<file path="config.mk">
export PLATFORM = ihp-sg13g2
export DESIGN_NAME = skeeball_hold_timer_flat
export DESIGN_NICKNAME = d
export VERILOG_FILES = /design/src/rtl/skeeball_hold_timer_if.sv /design/src/rtl/skeeball_hold_timer.sv /design/src/flat_wrapper.sv
export SDC_FILE = /design/constraint.sdc
export NUM_CORES = 1
export LEC_CHECK = 0
export BUFFER_PORTS_ARGS = -buffer_cell sg13g2_buf_2
export CAP_MARGIN = 20
export CORE_MARGIN = 20
export CORE_UTILIZATION = 52
export DETAILED_ROUTE_END_ITERATION = 8
export HOLD_SLACK_MARGIN = 0.15
export PLACE_DENSITY = 0.81
export SYNTH_ARGS = -nofsm -noshare
export SYNTH_HDL_FRONTEND = slang
export SYNTH_SLANG_ARGS = --single-unit
</file>
<file path="constraint.sdc">
create_clock -name clk -period 1 [get_ports clk]
set_input_delay 0.2 -clock clk [delete_from_list [all_inputs] [get_ports clk]]
set_output_delay 0.2 -clock clk [all_outputs]
set_load 0.01 [all_outputs]
</file>
<file path="src/rtl/skeeball_hold_timer_if.sv">
// Sensor/status bundle for skeeball_hold_timer: the driver side is master, the timer is slave.
// remain packs one CW-bit count per channel, channel i at [i*CW +: CW].
interface skeeball_hold_timer_if #(
  parameter int NCH = 4,
  parameter int CW  = 3
);
  logic [NCH-1:0]    sense;
  logic              clr;
  logic [NCH-1:0]    active;
  logic [NCH-1:0]    done;
  logic [NCH*CW-1:0] remain;
  logic              tick;

  modport master (output sense, clr, input active, done, remain, tick);
  modport slave  (input sense, clr, output active, done, remain, tick);
endinterface

</file>
<file path="src/rtl/skeeball_hold_timer.sv">
// Multi-channel hold timer: each sensor edge holds active for HOLD prescaled ticks, then pulses done.
// Latency: active 3 clocks after sense rises. No backpressure. Macro: SKEEBALL_RETRIGGER_EN (edge in hold reloads).
module skeeball_hold_timer #(
  parameter int NCH  = 4,
  parameter int DIV  = 50000000,
  parameter int HOLD = 5
) (
  input  logic                  clk,
  input  logic                  Reset_n,
  skeeball_hold_timer_if.slave  bus
);
  localparam int CW  = $clog2(HOLD + 1);
  localparam int PCW = (DIV > 1) ? $clog2(DIV) : 1;

  typedef enum logic {ST_IDLE = 1'b0, ST_HOLD = 1'b1} state_t;

  logic [NCH-1:0] s1_q, s2_q, s3_q;
  logic [NCH-1:0] edge_w, retrig_w;
  logic [PCW-1:0] pc_q, pc_d;
  logic           tick_q, tick_d;
  state_t         st_q  [NCH];
  state_t         st_d  [NCH];
  logic [CW-1:0]  cnt_q [NCH];
  logic [CW-1:0]  cnt_d [NCH];
  logic [NCH-1:0] done_q, done_d;

  // Two-flop synchroniser plus a history flop for rising-edge detection
  always_ff @(posedge clk or negedge Reset_n) begin
    if (!Reset_n) begin
      s1_q <= '0;
      s2_q <= '0;
      s3_q <= '0;
    end else begin
      s1_q <= bus.sense;
      s2_q <= s1_q;
      s3_q <= s2_q;
    end
  end

  assign edge_w = s2_q & ~s3_q;

`ifdef SKEEBALL_RETRIGGER_EN
  assign retrig_w = edge_w;
`else
  assign retrig_w = '0;
`endif

  always_comb begin
    tick_d = (pc_q == PCW'(DIV - 1));
    pc_d   = tick_d ? '0 : pc_q + PCW'(1);
  end

  always_ff @(posedge clk or negedge Reset_n) begin
    if (!Reset_n) begin
      pc_q   <= '0;
      tick_q <= 1'b0;
    end else begin
      pc_q   <= pc_d;
      tick_q <= tick_d;
    end
  end

  // FSM state register
  always_ff @(posedge clk or negedge Reset_n) begin
    if (!Reset_n) begin
      for (int i = 0; i < NCH; i++) begin
        st_q[i]  <= ST_IDLE;
        cnt_q[i] <= '0;
      end
      done_q <= '0;
    end else begin
      for (int i = 0; i < NCH; i++) begin
        st_q[i]  <= st_d[i];
        cnt_q[i] <= cnt_d[i];
      end
      done_q <= done_d;
    end
  end

  // FSM next state; clr overrides everything, and an edge arriving in IDLE ignores a coincident tick
  always_comb begin
    done_d = '0;
    for (int i = 0; i < NCH; i++) begin
      st_d[i]  = st_q[i];
      cnt_d[i] = cnt_q[i];
      if (bus.clr) begin
        st_d[i]  = ST_IDLE;
        cnt_d[i] = '0;
      end else begin
        case (st_q[i])
          ST_IDLE: begin
            if (edge_w[i]) begin
              st_d[i]  = ST_HOLD;
              cnt_d[i] = CW'(HOLD);
            end else begin
              cnt_d[i] = '0;
            end
          end
          ST_HOLD: begin
            if (retrig_w[i]) begin
              cnt_d[i] = CW'(HOLD);
            end else if (tick_q) begin
              if (cnt_q[i] == CW'(1)) begin
                st_d[i]   = ST_IDLE;
                cnt_d[i]  = '0;
                done_d[i] = 1'b1;
              end else if (cnt_q[i] > CW'(1)) begin
                cnt_d[i] = cnt_q[i] - CW'(1);
              end
            end
          end
          default: begin
            st_d[i]  = ST_IDLE;
            cnt_d[i] = '0;
          end
        endcase
      end
    end
  end

  // Outputs straight from the state registers
  always_comb begin
    bus.active = '0;
    bus.remain = '0;
    for (int i = 0; i < NCH; i++) begin
      bus.active[i]            = (st_q[i] == ST_HOLD);
      bus.remain[i*CW +: CW]   = cnt_q[i];
    end
    bus.done = done_q;
    bus.tick = tick_q;
  end
endmodule
</file>
<file path="src/flat_wrapper.sv">
// flat-port wrapper written by rule: the top's interface ports become plain ports
module skeeball_hold_timer_flat 
#(
  parameter int NCH  = 4,
  parameter int DIV  = 50000000,
  parameter int HOLD = 5
)
  (clk, Reset_n, bus_sense, bus_clr, bus_active, bus_done, bus_remain, bus_tick);
  skeeball_hold_timer_if #(.NCH(NCH)) bus_i ();
  input  logic clk;
  input  logic Reset_n;
  input wire logic [$bits(bus_i.sense)-1:0] bus_sense;
  input wire logic [$bits(bus_i.clr)-1:0] bus_clr;
  output wire logic [$bits(bus_i.active)-1:0] bus_active;
  output wire logic [$bits(bus_i.done)-1:0] bus_done;
  output wire logic [$bits(bus_i.remain)-1:0] bus_remain;
  output wire logic [$bits(bus_i.tick)-1:0] bus_tick;
  assign bus_i.sense = bus_sense;
  assign bus_i.clr = bus_clr;
  assign bus_active = bus_i.active;
  assign bus_done = bus_i.done;
  assign bus_remain = bus_i.remain;
  assign bus_tick = bus_i.tick;
  skeeball_hold_timer #(.NCH(NCH), .DIV(DIV), .HOLD(HOLD)) u_core (.clk(clk), .Reset_n(Reset_n), .bus(bus_i));
endmodule
</file>
<file path="ihp-sg13g2_excerpts/config.mk">
# From ihp-sg13g2/config.mk (excerpt)
# A value set with ?= is a default, which the design's own settings replace.
export DONT_USE_CELLS += \
sg13g2_lgcp_1 \
sg13g2_sighold \
sg13g2_slgcp_1 \
sg13g2_dfrbp_2
export MIN_ROUTING_LAYER    ?= Metal2
export MAX_ROUTING_LAYER    ?= Metal5
</file>
<file path="ihp-sg13g2_excerpts/tech.lef">
# From ihp-sg13g2/lef/sg13g2_tech.lef (excerpt)
LAYER Metal2
  TYPE ROUTING ;
  DIRECTION VERTICAL ;
  PITCH 0.48 ;
  WIDTH 0.20 ;
END Metal2
LAYER Metal3
  TYPE ROUTING ;
  DIRECTION HORIZONTAL ;
  PITCH 0.42 ;
  WIDTH 0.20 ;
END Metal3
LAYER Metal4
  TYPE ROUTING ;
  DIRECTION VERTICAL ;
  PITCH 0.48 ;
  WIDTH 0.20 ;
END Metal4
LAYER Metal5
  TYPE ROUTING ;
  DIRECTION HORIZONTAL ;
  PITCH 0.42 ;
  WIDTH 0.20 ;
END Metal5
# From ihp-sg13g2/lef/sg13g2_stdcell.lef (excerpt)
SITE CoreSite
  CLASS CORE ;
  SIZE 0.48 BY 3.78 ;
END CoreSite
</file>
<file path="ihp-sg13g2_excerpts/setRC.tcl">
# From ihp-sg13g2/setRC.tcl (excerpt)
# kohm/um and pF/um, for estimates until the routed wires are extracted.
set_layer_rc -layer Metal2 -resistance 2.53519E-03 -capacitance 1.69121E-04
set_layer_rc -layer Metal3 -resistance 1.54329E-03 -capacitance 1.82832E-04
set_layer_rc -layer Metal4 -resistance 6.31424E-04 -capacitance 1.66454E-04
set_layer_rc -layer Metal5 -resistance 6.84051E-04 -capacitance 8.57431E-05
set_wire_rc -signal -resistance 2.07259E-03 -capacitance 1.73072E-04
set_wire_rc -clock -resistance 2.48603E-03 -capacitance 1.44812E-04
</file>
<file path="ihp-sg13g2_excerpts/cells.lib">
/* Excerpt of the cell library that the flow read, with its values unchanged. It holds, for a
   selection of cell families, the type with the most instances after synthesis. It also covers part
   of the worst setup path after layout. Some of that path's arcs have their delay table, in full.
   Further tables are examples, with their first few index points only. Everything else is left out.
   */
/* ihp-sg13g2/lib/sg13g2_stdcell_typ_1p20V_25C.lib */
library (sg13g2_stdcell_typ_1p20V_25C) {
  delay_model : table_lookup;
  capacitive_load_unit (1,pf);
  leakage_power_unit : "1pW";
  time_unit : "1ns";
  voltage_unit : "1V";
  input_threshold_pct_fall : 50;
  input_threshold_pct_rise : 50;
  nom_temperature : 25;
  nom_voltage : 1.2;
  output_threshold_pct_fall : 50;
  output_threshold_pct_rise : 50;
  slew_lower_threshold_pct_fall : 20;
  slew_lower_threshold_pct_rise : 20;
  slew_upper_threshold_pct_fall : 80;
  slew_upper_threshold_pct_rise : 80;
  operating_conditions (sg13g2_stdcell_typ_1p20V_25C) {
    process : 1;
    temperature : 25;
    voltage : 1.2;
  }
  power_lut_template (POWER_7x7ds1) {
    variable_1 : input_transition_time;
    variable_2 : total_output_net_capacitance;
  }
  lu_table_template (TIMING_DELAY_7x7ds1) {
    variable_1 : input_net_transition;
    variable_2 : total_output_net_capacitance;
  }
  power_lut_template (passive_POWER_7x1ds1) {
    variable_1 : input_transition_time;
  }
  cell (sg13g2_and4_1) {
    area : 14.5152;
    pin (X) {
      direction : "output";
      function : "(A*B*C*D)";
      max_capacitance : 0.3;
      timing () {
        related_pin : "D";
        timing_sense : positive_unate;
        timing_type : combinational;
        cell_rise (TIMING_DELAY_7x7ds1) {
          index_1 ("0.0186, 0.0966, 0.174, 0.3294, 0.6408, 1.263, 2.5074");
          index_2 ("0.001, 0.0234, 0.039, 0.0648, 0.108, 0.18, 0.3");
          values ( \
            "0.139669, 0.222515, 0.268042, 0.340424, 0.460277, 0.659686, 0.992166", \
            "0.167619, 0.250848, 0.296248, 0.368772, 0.488779, 0.688332, 1.02136", \
            "0.188147, 0.272422, 0.317811, 0.390374, 0.51056, 0.710065, 1.04319", \
            "0.219707, 0.306693, 0.352879, 0.425586, 0.545731, 0.74549, 1.07782", \
            "0.266848, 0.358678, 0.406037, 0.478739, 0.599117, 0.799065, 1.13135", \
            "0.328531, 0.433812, 0.482444, 0.556144, 0.67682, 0.876498, 1.209", \
            "0.406744, 0.535035, 0.590055, 0.667628, 0.790693, 0.991839, 1.32368" \
          );
        }
      }
    }
    pin (A) {
      direction : "input";
      capacitance : 0.00236977;
    }
    pin (B) {
      direction : "input";
      capacitance : 0.00249579;
    }
    pin (C) {
      direction : "input";
      capacitance : 0.00249119;
    }
    pin (D) {
      direction : "input";
      capacitance : 0.00249915;
    }
  }
  cell (sg13g2_dfrbpq_1) {
    area : 48.9888;
    cell_leakage_power : 510.516;
    pin (Q) {
      direction : "output";
      function : "IQ";
      max_capacitance : 0.3;
    }
    pin (CLK) {
      direction : "input";
      capacitance : 0.00276968;
      internal_power () {
        rise_power (passive_POWER_7x1ds1) {
          index_1 ("0.0186, 0.0966");
          values ( \
            "0.0110468, 0.0106605" \
          );
        }
      }
    }
    pin (D) {
      direction : "input";
      capacitance : 0.00141962;
    }
    pin (RESET_B) {
      direction : "input";
      capacitance : 0.00508666;
    }
    ff (IQ,IQN) {
      clear : "RESET_B'";
      clocked_on : "CLK";
      next_state : "D";
    }
  }
  cell (sg13g2_dfrbpq_2) {
    area : 50.8032;
    pin (Q) {
      direction : "output";
      function : "IQ";
      max_capacitance : 0.6;
      timing () {
        related_pin : "CLK";
        timing_sense : non_unate;
        timing_type : rising_edge;
        cell_rise (TIMING_DELAY_7x7ds1) {
          index_1 ("0.0186, 0.0966, 0.174, 0.3294, 0.6408, 1.263, 2.5074");
          index_2 ("0.001, 0.0468, 0.078, 0.1296, 0.216, 0.36, 0.6");
          values ( \
            "0.167479, 0.239245, 0.282804, 0.354412, 0.474129, 0.673521, 1.006", \
            "0.205028, 0.276785, 0.320311, 0.392013, 0.511729, 0.711206, 1.04357", \
            "0.230715, 0.302456, 0.345941, 0.417511, 0.537241, 0.736556, 1.0695", \
            "0.269105, 0.340814, 0.384362, 0.455974, 0.575667, 0.774967, 1.10725", \
            "0.3243, 0.396061, 0.439583, 0.511148, 0.630938, 0.830225, 1.16242", \
            "0.400433, 0.47233, 0.515871, 0.587529, 0.707205, 0.906748, 1.23883", \
            "0.502744, 0.575123, 0.618683, 0.690349, 0.810033, 1.00941, 1.34157" \
          );
        }
      }
    }
    pin (CLK) {
      direction : "input";
      capacitance : 0.00277906;
    }
    pin (D) {
      direction : "input";
      capacitance : 0.00142328;
    }
    pin (RESET_B) {
      direction : "input";
      capacitance : 0.00513072;
    }
    ff (IQ,IQN) {
      clear : "RESET_B'";
      clocked_on : "CLK";
      next_state : "D";
    }
  }
  cell (sg13g2_nand4_1) {
    area : 10.8864;
    pin (Y) {
      direction : "output";
      function : "!(A*B*C*D)";
      max_capacitance : 0.3;
      timing () {
        related_pin : "B";
        timing_sense : negative_unate;
        timing_type : combinational;
        cell_fall (TIMING_DELAY_7x7ds1) {
          index_1 ("0.0186, 0.0966, 0.174, 0.3294, 0.6408, 1.263, 2.5074");
          index_2 ("0.001, 0.0234, 0.039, 0.0648, 0.108, 0.18, 0.3");
          values ( \
            "0.0712232, 0.249198, 0.371532, 0.573904, 0.912287, 1.4768, 2.41725", \
            "0.0971045, 0.281225, 0.404159, 0.607289, 0.945852, 1.51009, 2.45048", \
            "0.115536, 0.311595, 0.435433, 0.638403, 0.97753, 1.54208, 2.48256", \
            "0.142168, 0.366828, 0.495835, 0.701153, 1.0408, 1.60588, 2.54714", \
            "0.179651, 0.458491, 0.602686, 0.821321, 1.16821, 1.73442, 2.67545", \
            "0.235331, 0.597597, 0.774187, 1.02576, 1.4034, 1.98936, 2.93715", \
            "0.322433, 0.80121, 1.02814, 1.34115, 1.78887, 2.44142, 3.4374" \
          );
        }
      }
    }
    pin (A) {
      direction : "input";
      capacitance : 0.00287103;
    }
    pin (B) {
      direction : "input";
      capacitance : 0.00301034;
    }
    pin (C) {
      direction : "input";
      capacitance : 0.00302907;
    }
    pin (D) {
      direction : "input";
      capacitance : 0.00299934;
    }
  }
  cell (sg13g2_o21ai_1) {
    area : 9.072;
    cell_leakage_power : 126.64;
    pin (Y) {
      direction : "output";
      function : "!((A1+A2)*B1)";
      max_capacitance : 0.3;
    }
    pin (A1) {
      direction : "input";
      capacitance : 0.00337155;
    }
    pin (A2) {
      direction : "input";
      capacitance : 0.0033406;
    }
    pin (B1) {
      direction : "input";
      capacitance : 0.00320963;
    }
  }
  cell (sg13g2_xnor2_1) {
    area : 14.5152;
    cell_leakage_power : 194.767;
    pin (Y) {
      direction : "output";
      function : "!(A^B)";
      max_capacitance : 0.3;
      internal_power () {
        related_pin : "B";
        rise_power (POWER_7x7ds1) {
          index_1 ("0.0186, 0.0966");
          index_2 ("0.001, 0.0234, 0.039");
          values ( \
            "0.00795466, 0.0079216, 0.00774113", \
            "0.00761747, 0.00777512, 0.00773681" \
          );
        }
      }
    }
    pin (A) {
      direction : "input";
      capacitance : 0.00562179;
    }
    pin (B) {
      direction : "input";
      capacitance : 0.00508831;
    }
  }
}
</file>
The excerpt's cells in the synthesized netlist
Cells by type
  dfrbpq_1: number 59, total area 2890.3 µm²
  o21ai_1: number 23, total area 208.7 µm²
  xnor2_1: number 16, total area 232.2 µm²
  nand4_1: number 8, total area 87.1 µm²
  and4_1: number 5, total area 72.6 µm²
  other types (21): number 121, total area 1112.2 µm²
  all cells: number 232, total area 4603.1 µm²

Cell delays on the worst setup path of the routed design
Loads are pin plus wire capacitance. Wire resistance can move a delay away from a plain table lookup.
Start of the path
  path kind: reg-to-reg
  clock arrival at the launching flip-flop: 0.3260 ns
Arcs
  dfrbpq_2: arc CLK->Q, edges rise->rise, input wire delay 0.0000 ns, slew at the input 0.0316 ns, output load 0.0072 pF, cell delay 0.1834 ns
  and4_1: arc D->X, edges rise->rise, input wire delay 0.0001 ns, slew at the input 0.0299 ns, output load 0.0159 pF, cell delay 0.1986 ns
  and2_2: arc B->X, edges rise->rise, input wire delay 0.0003 ns, slew at the input 0.0871 ns, output load 0.0132 pF, cell delay 0.1369 ns
  buf_1: arc A->X, edges rise->rise, input wire delay 0.0001 ns, slew at the input 0.0451 ns, output load 0.0054 pF, cell delay 0.0739 ns
  nand4_1: arc B->Y, edges rise->fall, input wire delay 0.0000 ns, slew at the input 0.0320 ns, output load 0.0077 pF, cell delay 0.1291 ns
  nor2_1: arc A->Y, edges fall->rise, input wire delay 0.0001 ns, slew at the input 0.1264 ns, output load 0.0088 pF, cell delay 0.1205 ns
  buf_4: arc A->X, edges rise->rise, input wire delay 0.0002 ns, slew at the input 0.0965 ns, output load 0.0373 pF, cell delay 0.1425 ns
  nor2_1: arc A->Y, edges rise->fall, input wire delay 0.0001 ns, slew at the input 0.0541 ns, output load 0.0038 pF, cell delay 0.0446 ns
At the end point
  arrival time: 1.3563 ns
  data required time: 1.2110 ns
  setup slack: -0.1453 ns

==> key figures <==
Place
  – DP HPWL: between 5 and 6 mm
  – Placed Cells: 307
  – GPL Wtd Cong: around 0.48
  – # port buffers: 27
  – Placement Cell Area: ~5300 µm²

Global routing
  – Overflow after GRT: 0
  – First-pass GRT wire length: around 12 mm
  – Largest net degree at the start of global routing: 17
  – Vias in the first global route: about 2000
  – Initial antenna violation count: 0
  – GRT Total Usage: 0.0631

Worst setup path
  – R2r setup slk: -0.15 ns
  – Critical-path maximum fanout: 6
  – Critical Path End Type: flip-flop
  – Reg2Reg Capture Point: u_core.pc_q[25]$_DFF_PN0_
  – Worst Path Required: 1.21 ns
  – CP Class: reg2reg
  – Worst reg2reg startpoint: u_core.pc_q[12]$_DFF_PN0_
  – Critical path arrival: around 1.4 ns
  – Crit start category: flip-flop
  – Reg2Reg Depth: 7

Drt
  – Pre-antenna DRT Iters: 4
  – Drt drc: 0
  – Total Wirelength: roughly 7.9 mm
  – Routed WL per cell: roughly 22 µm
  – ANT nets after route: 0
  – DR iter-0 viols: between 150 and 200
  – Via density per instance: roughly 5.8
  – Detailed-route via count: 2065

CTS
  – Clock H-tree levels: 4
  – CTS tree: built
  – Worst skew pair latency: approximately 0.33 ns
  – # clock sinks: 59
  – Reg clk slew, reported paths: around 0.030 ns
  – Clk buf depth: 2
  – Clk root buf: buf_4
  – Num CTS Buffers: 17

Status
  – Status: finished with violations
  – Failing checks: max-fanout violations, negative setup slack

Timing
  – RSZ-0062 raised after global routing: yes
  – Max Fclk: between 0.8 and 0.9 GHz
  – Final hold violations: 0
  – Final Critical Period: about 1.1 ns
  – Final setup fails: 18
  – Tcrit/Tclk final: 1.15
  – Slew headroom: 0.903
  – Max-fanout violation count: 1
  – Fin Clk Skew: 0.00377 ns
  – Pins over their slew limit: 0
  – Worst Slack Setup Final: -0.145 ns
  – Worst Tran Pin Value: 0.243 ns
  – Hold_ws: between 0.15 and 0.2 ns

Power and ir drop
  – Total power: 5.41 mW
  – Static leakage: around 200 nW
  – Peak supply drop: around 8.2 mV
  – Pwr dens: between 800 and 900 nW/µm²

Job
  – Max Cap Viol: 0

Yosys
  – Post-Syn Area: between 4000 and 5000 µm²
  – Most used DFF post-synth: dfrbpq_1
  – Sequential share of the synthesized area: 0.628
  – Yosys Warn Count: 1
  – Synth Instances: ~230
  – Synthesized flop and latch total: 59
  – Library cells used by synthesis: 26
  – Post-Syn Nets: ~240
  – Syn avg cell area: between 15 and 20 µm²

Min path
  – Worst Hold End: u_core.s2_q[0]$_DFF_PN0_
  – HP Class: reg2reg
  – Hold path cells: 0
  – Worst hold start: u_core.s1_q[0]$_DFF_PN0_

Layout
  – Antenna diodes: 0
  – Commonest cells after routing, fill and taps aside: 60 x buf_1, 51 x dfrbpq_1, 34 x buf_2
  – Ratio of cells with drive above 1 in the final layout: 0.244
  – Design area: between 6000 and 7000 µm²
  – Finished Layout Cells: roughly 360
  – Area delta synth->final: 32.2%
  – Final nets: between 300 and 400
  – Commonest non-fill, non-tap cell in the layout: buf_1

Floorplan
  – Initial Util: 0.542
  – I/O pin cnt: 28
  – FP Rows: 24
  – Die area: 18000 µm²
  – DIE WIDTH: between 100 and 150 µm
  – Die Ht: 134 µm
  – Core Region: approximately 8500 µm²
  – Tap cells: 0
==> critical path, cell delays in order (launching register included) <==
cell and delay, ns:
dfrbpq_2 0.18, and4_1 0.20, and2_2 0.14, buf_1 0.07
nand4_1 0.13, nor2_1 0.12, buf_4 0.14, nor2_1 0.04
==> Yosys cell counts (5+ instances only) <==
| master | count | area [µm²] |
|---|---|---|
| nand4_1 | 8 | 87.1 |
| nor2_1 | 12 | 87.1 |
| nand3_1 | 7 | 63.5 |
| nor4_1 | 6 | 65.3 |
| nand2_1 | 16 | 116 |
| a21oi_1 | 5 | 45.4 |
| and2_1 | 5 | 45.4 |
| inv_1 | 15 | 81.6 |
| nand2b_1 | 12 | 109 |
| and4_1 | 5 | 72.6 |
| o21ai_1 | 23 | 209 |
| dfrbpq_1 | 59 | 2890 |
| nor2b_1 | 8 | 72.6 |
| nand3b_1 | 6 | 76.2 |
| nor3_1 | 8 | 72.6 |
| xnor2_1 | 16 | 232 |
==> how the worst max path moves through the flow <==
stage                                 to                 startpoint
6_report       u_core.pc_q[25]$_DFF_PN0_  u_core.pc_q[12]$_DFF_PN0_
5_1_grt        u_core.pc_q[23]$_DFF_PN0_  u_core.pc_q[15]$_DFF_PN0_
4_1_cts        u_core.pc_q[22]$_DFF_PN0_  u_core.pc_q[14]$_DFF_PN0_
3_5_place_dp   u_core.pc_q[24]$_DFF_PN0_  u_core.pc_q[15]$_DFF_PN0_
3_3_place_gp   u_core.pc_q[25]$_DFF_PN0_  u_core.pc_q[14]$_DFF_PN0_
2_1_floorplan  u_core.pc_q[21]$_DFF_PN0_   u_core.pc_q[2]$_DFF_PN0_
==> cell families (layout without fill, tap and decap cells) <==
group | after synthesis | in the layout | synth area share
and+or+nand+nor | 101 | 101 | 0.211
DFF | 59 | 59 | 0.628
AOI/OAI and AO/OA | 30 | 30 | 0.0607
buffers and inverters | 20 | 144 | 0.0276
xor gates and xnor gates | 18 | 18 | 0.0568
muxes | 4 | 4 | 0.0158
==> report_power, final <==
part,total [mW],internal [mW],switching (mW)
Combinational,0.138,0.0649,0.0728
Sequential,3.24,3.22,0.0225
Clock,2.03,1.33,0.698
==> through the flow <==
stage	TNS, ns	utilization	setup WS, ns
final	-1.31	0.716	-0.145
after global routing	-2.42	0.716	-0.215
after CTS	-0.793	0.704	-0.0746
after detailed placement	-1.02	0.619	-0.108
after global placement	-0.382	0.619	-0.0493
after floorplan	-0.766	-	-0.116
==> sequential cells by signal, summed over array words and instances (netlist names) <==
| register | cells |
|---|---|
| u_core.bus.done | 4 |
| u_core.bus.active | 4 |
| u_core.bus.tick | 1 |
| u_core.pc_q | 26 |
| u_core.s3_q | 4 |
| u_core.s1_q | 4 |
| u_core.s2_q | 4 |
| u_core.bus.remain | 12 |
==> routing by layer <==
metal   routed length [µm]  share of wire  GRT usage
Metal5                   0              0          0
Metal2                4630           0.58      0.174
Metal3                2970           0.37     0.0880
Metal4                 322          0.041    0.00213
==> what timing repair did <==
item	4_1_cts	5_1_grt
endpoints found under the setup margin	20	21
resized for setup	14	14
hold buffers	6	0
setup buffers	7	9
gates cloned	0	0
hold endpoints to repair	12	0
pin swaps	15	11
==> layout make-up <==
class / instances / area (µm²)
clock buffer: 27 / 464
clock inverter: 5 / 27.2
fill: 347 / 2410
inverter: 15 / 83.5
multi-input combinational: 153 / 1710
sequential: 59 / 2900
timing repair buffer: 97 / 898
Power figures use the tool's default switching activity.
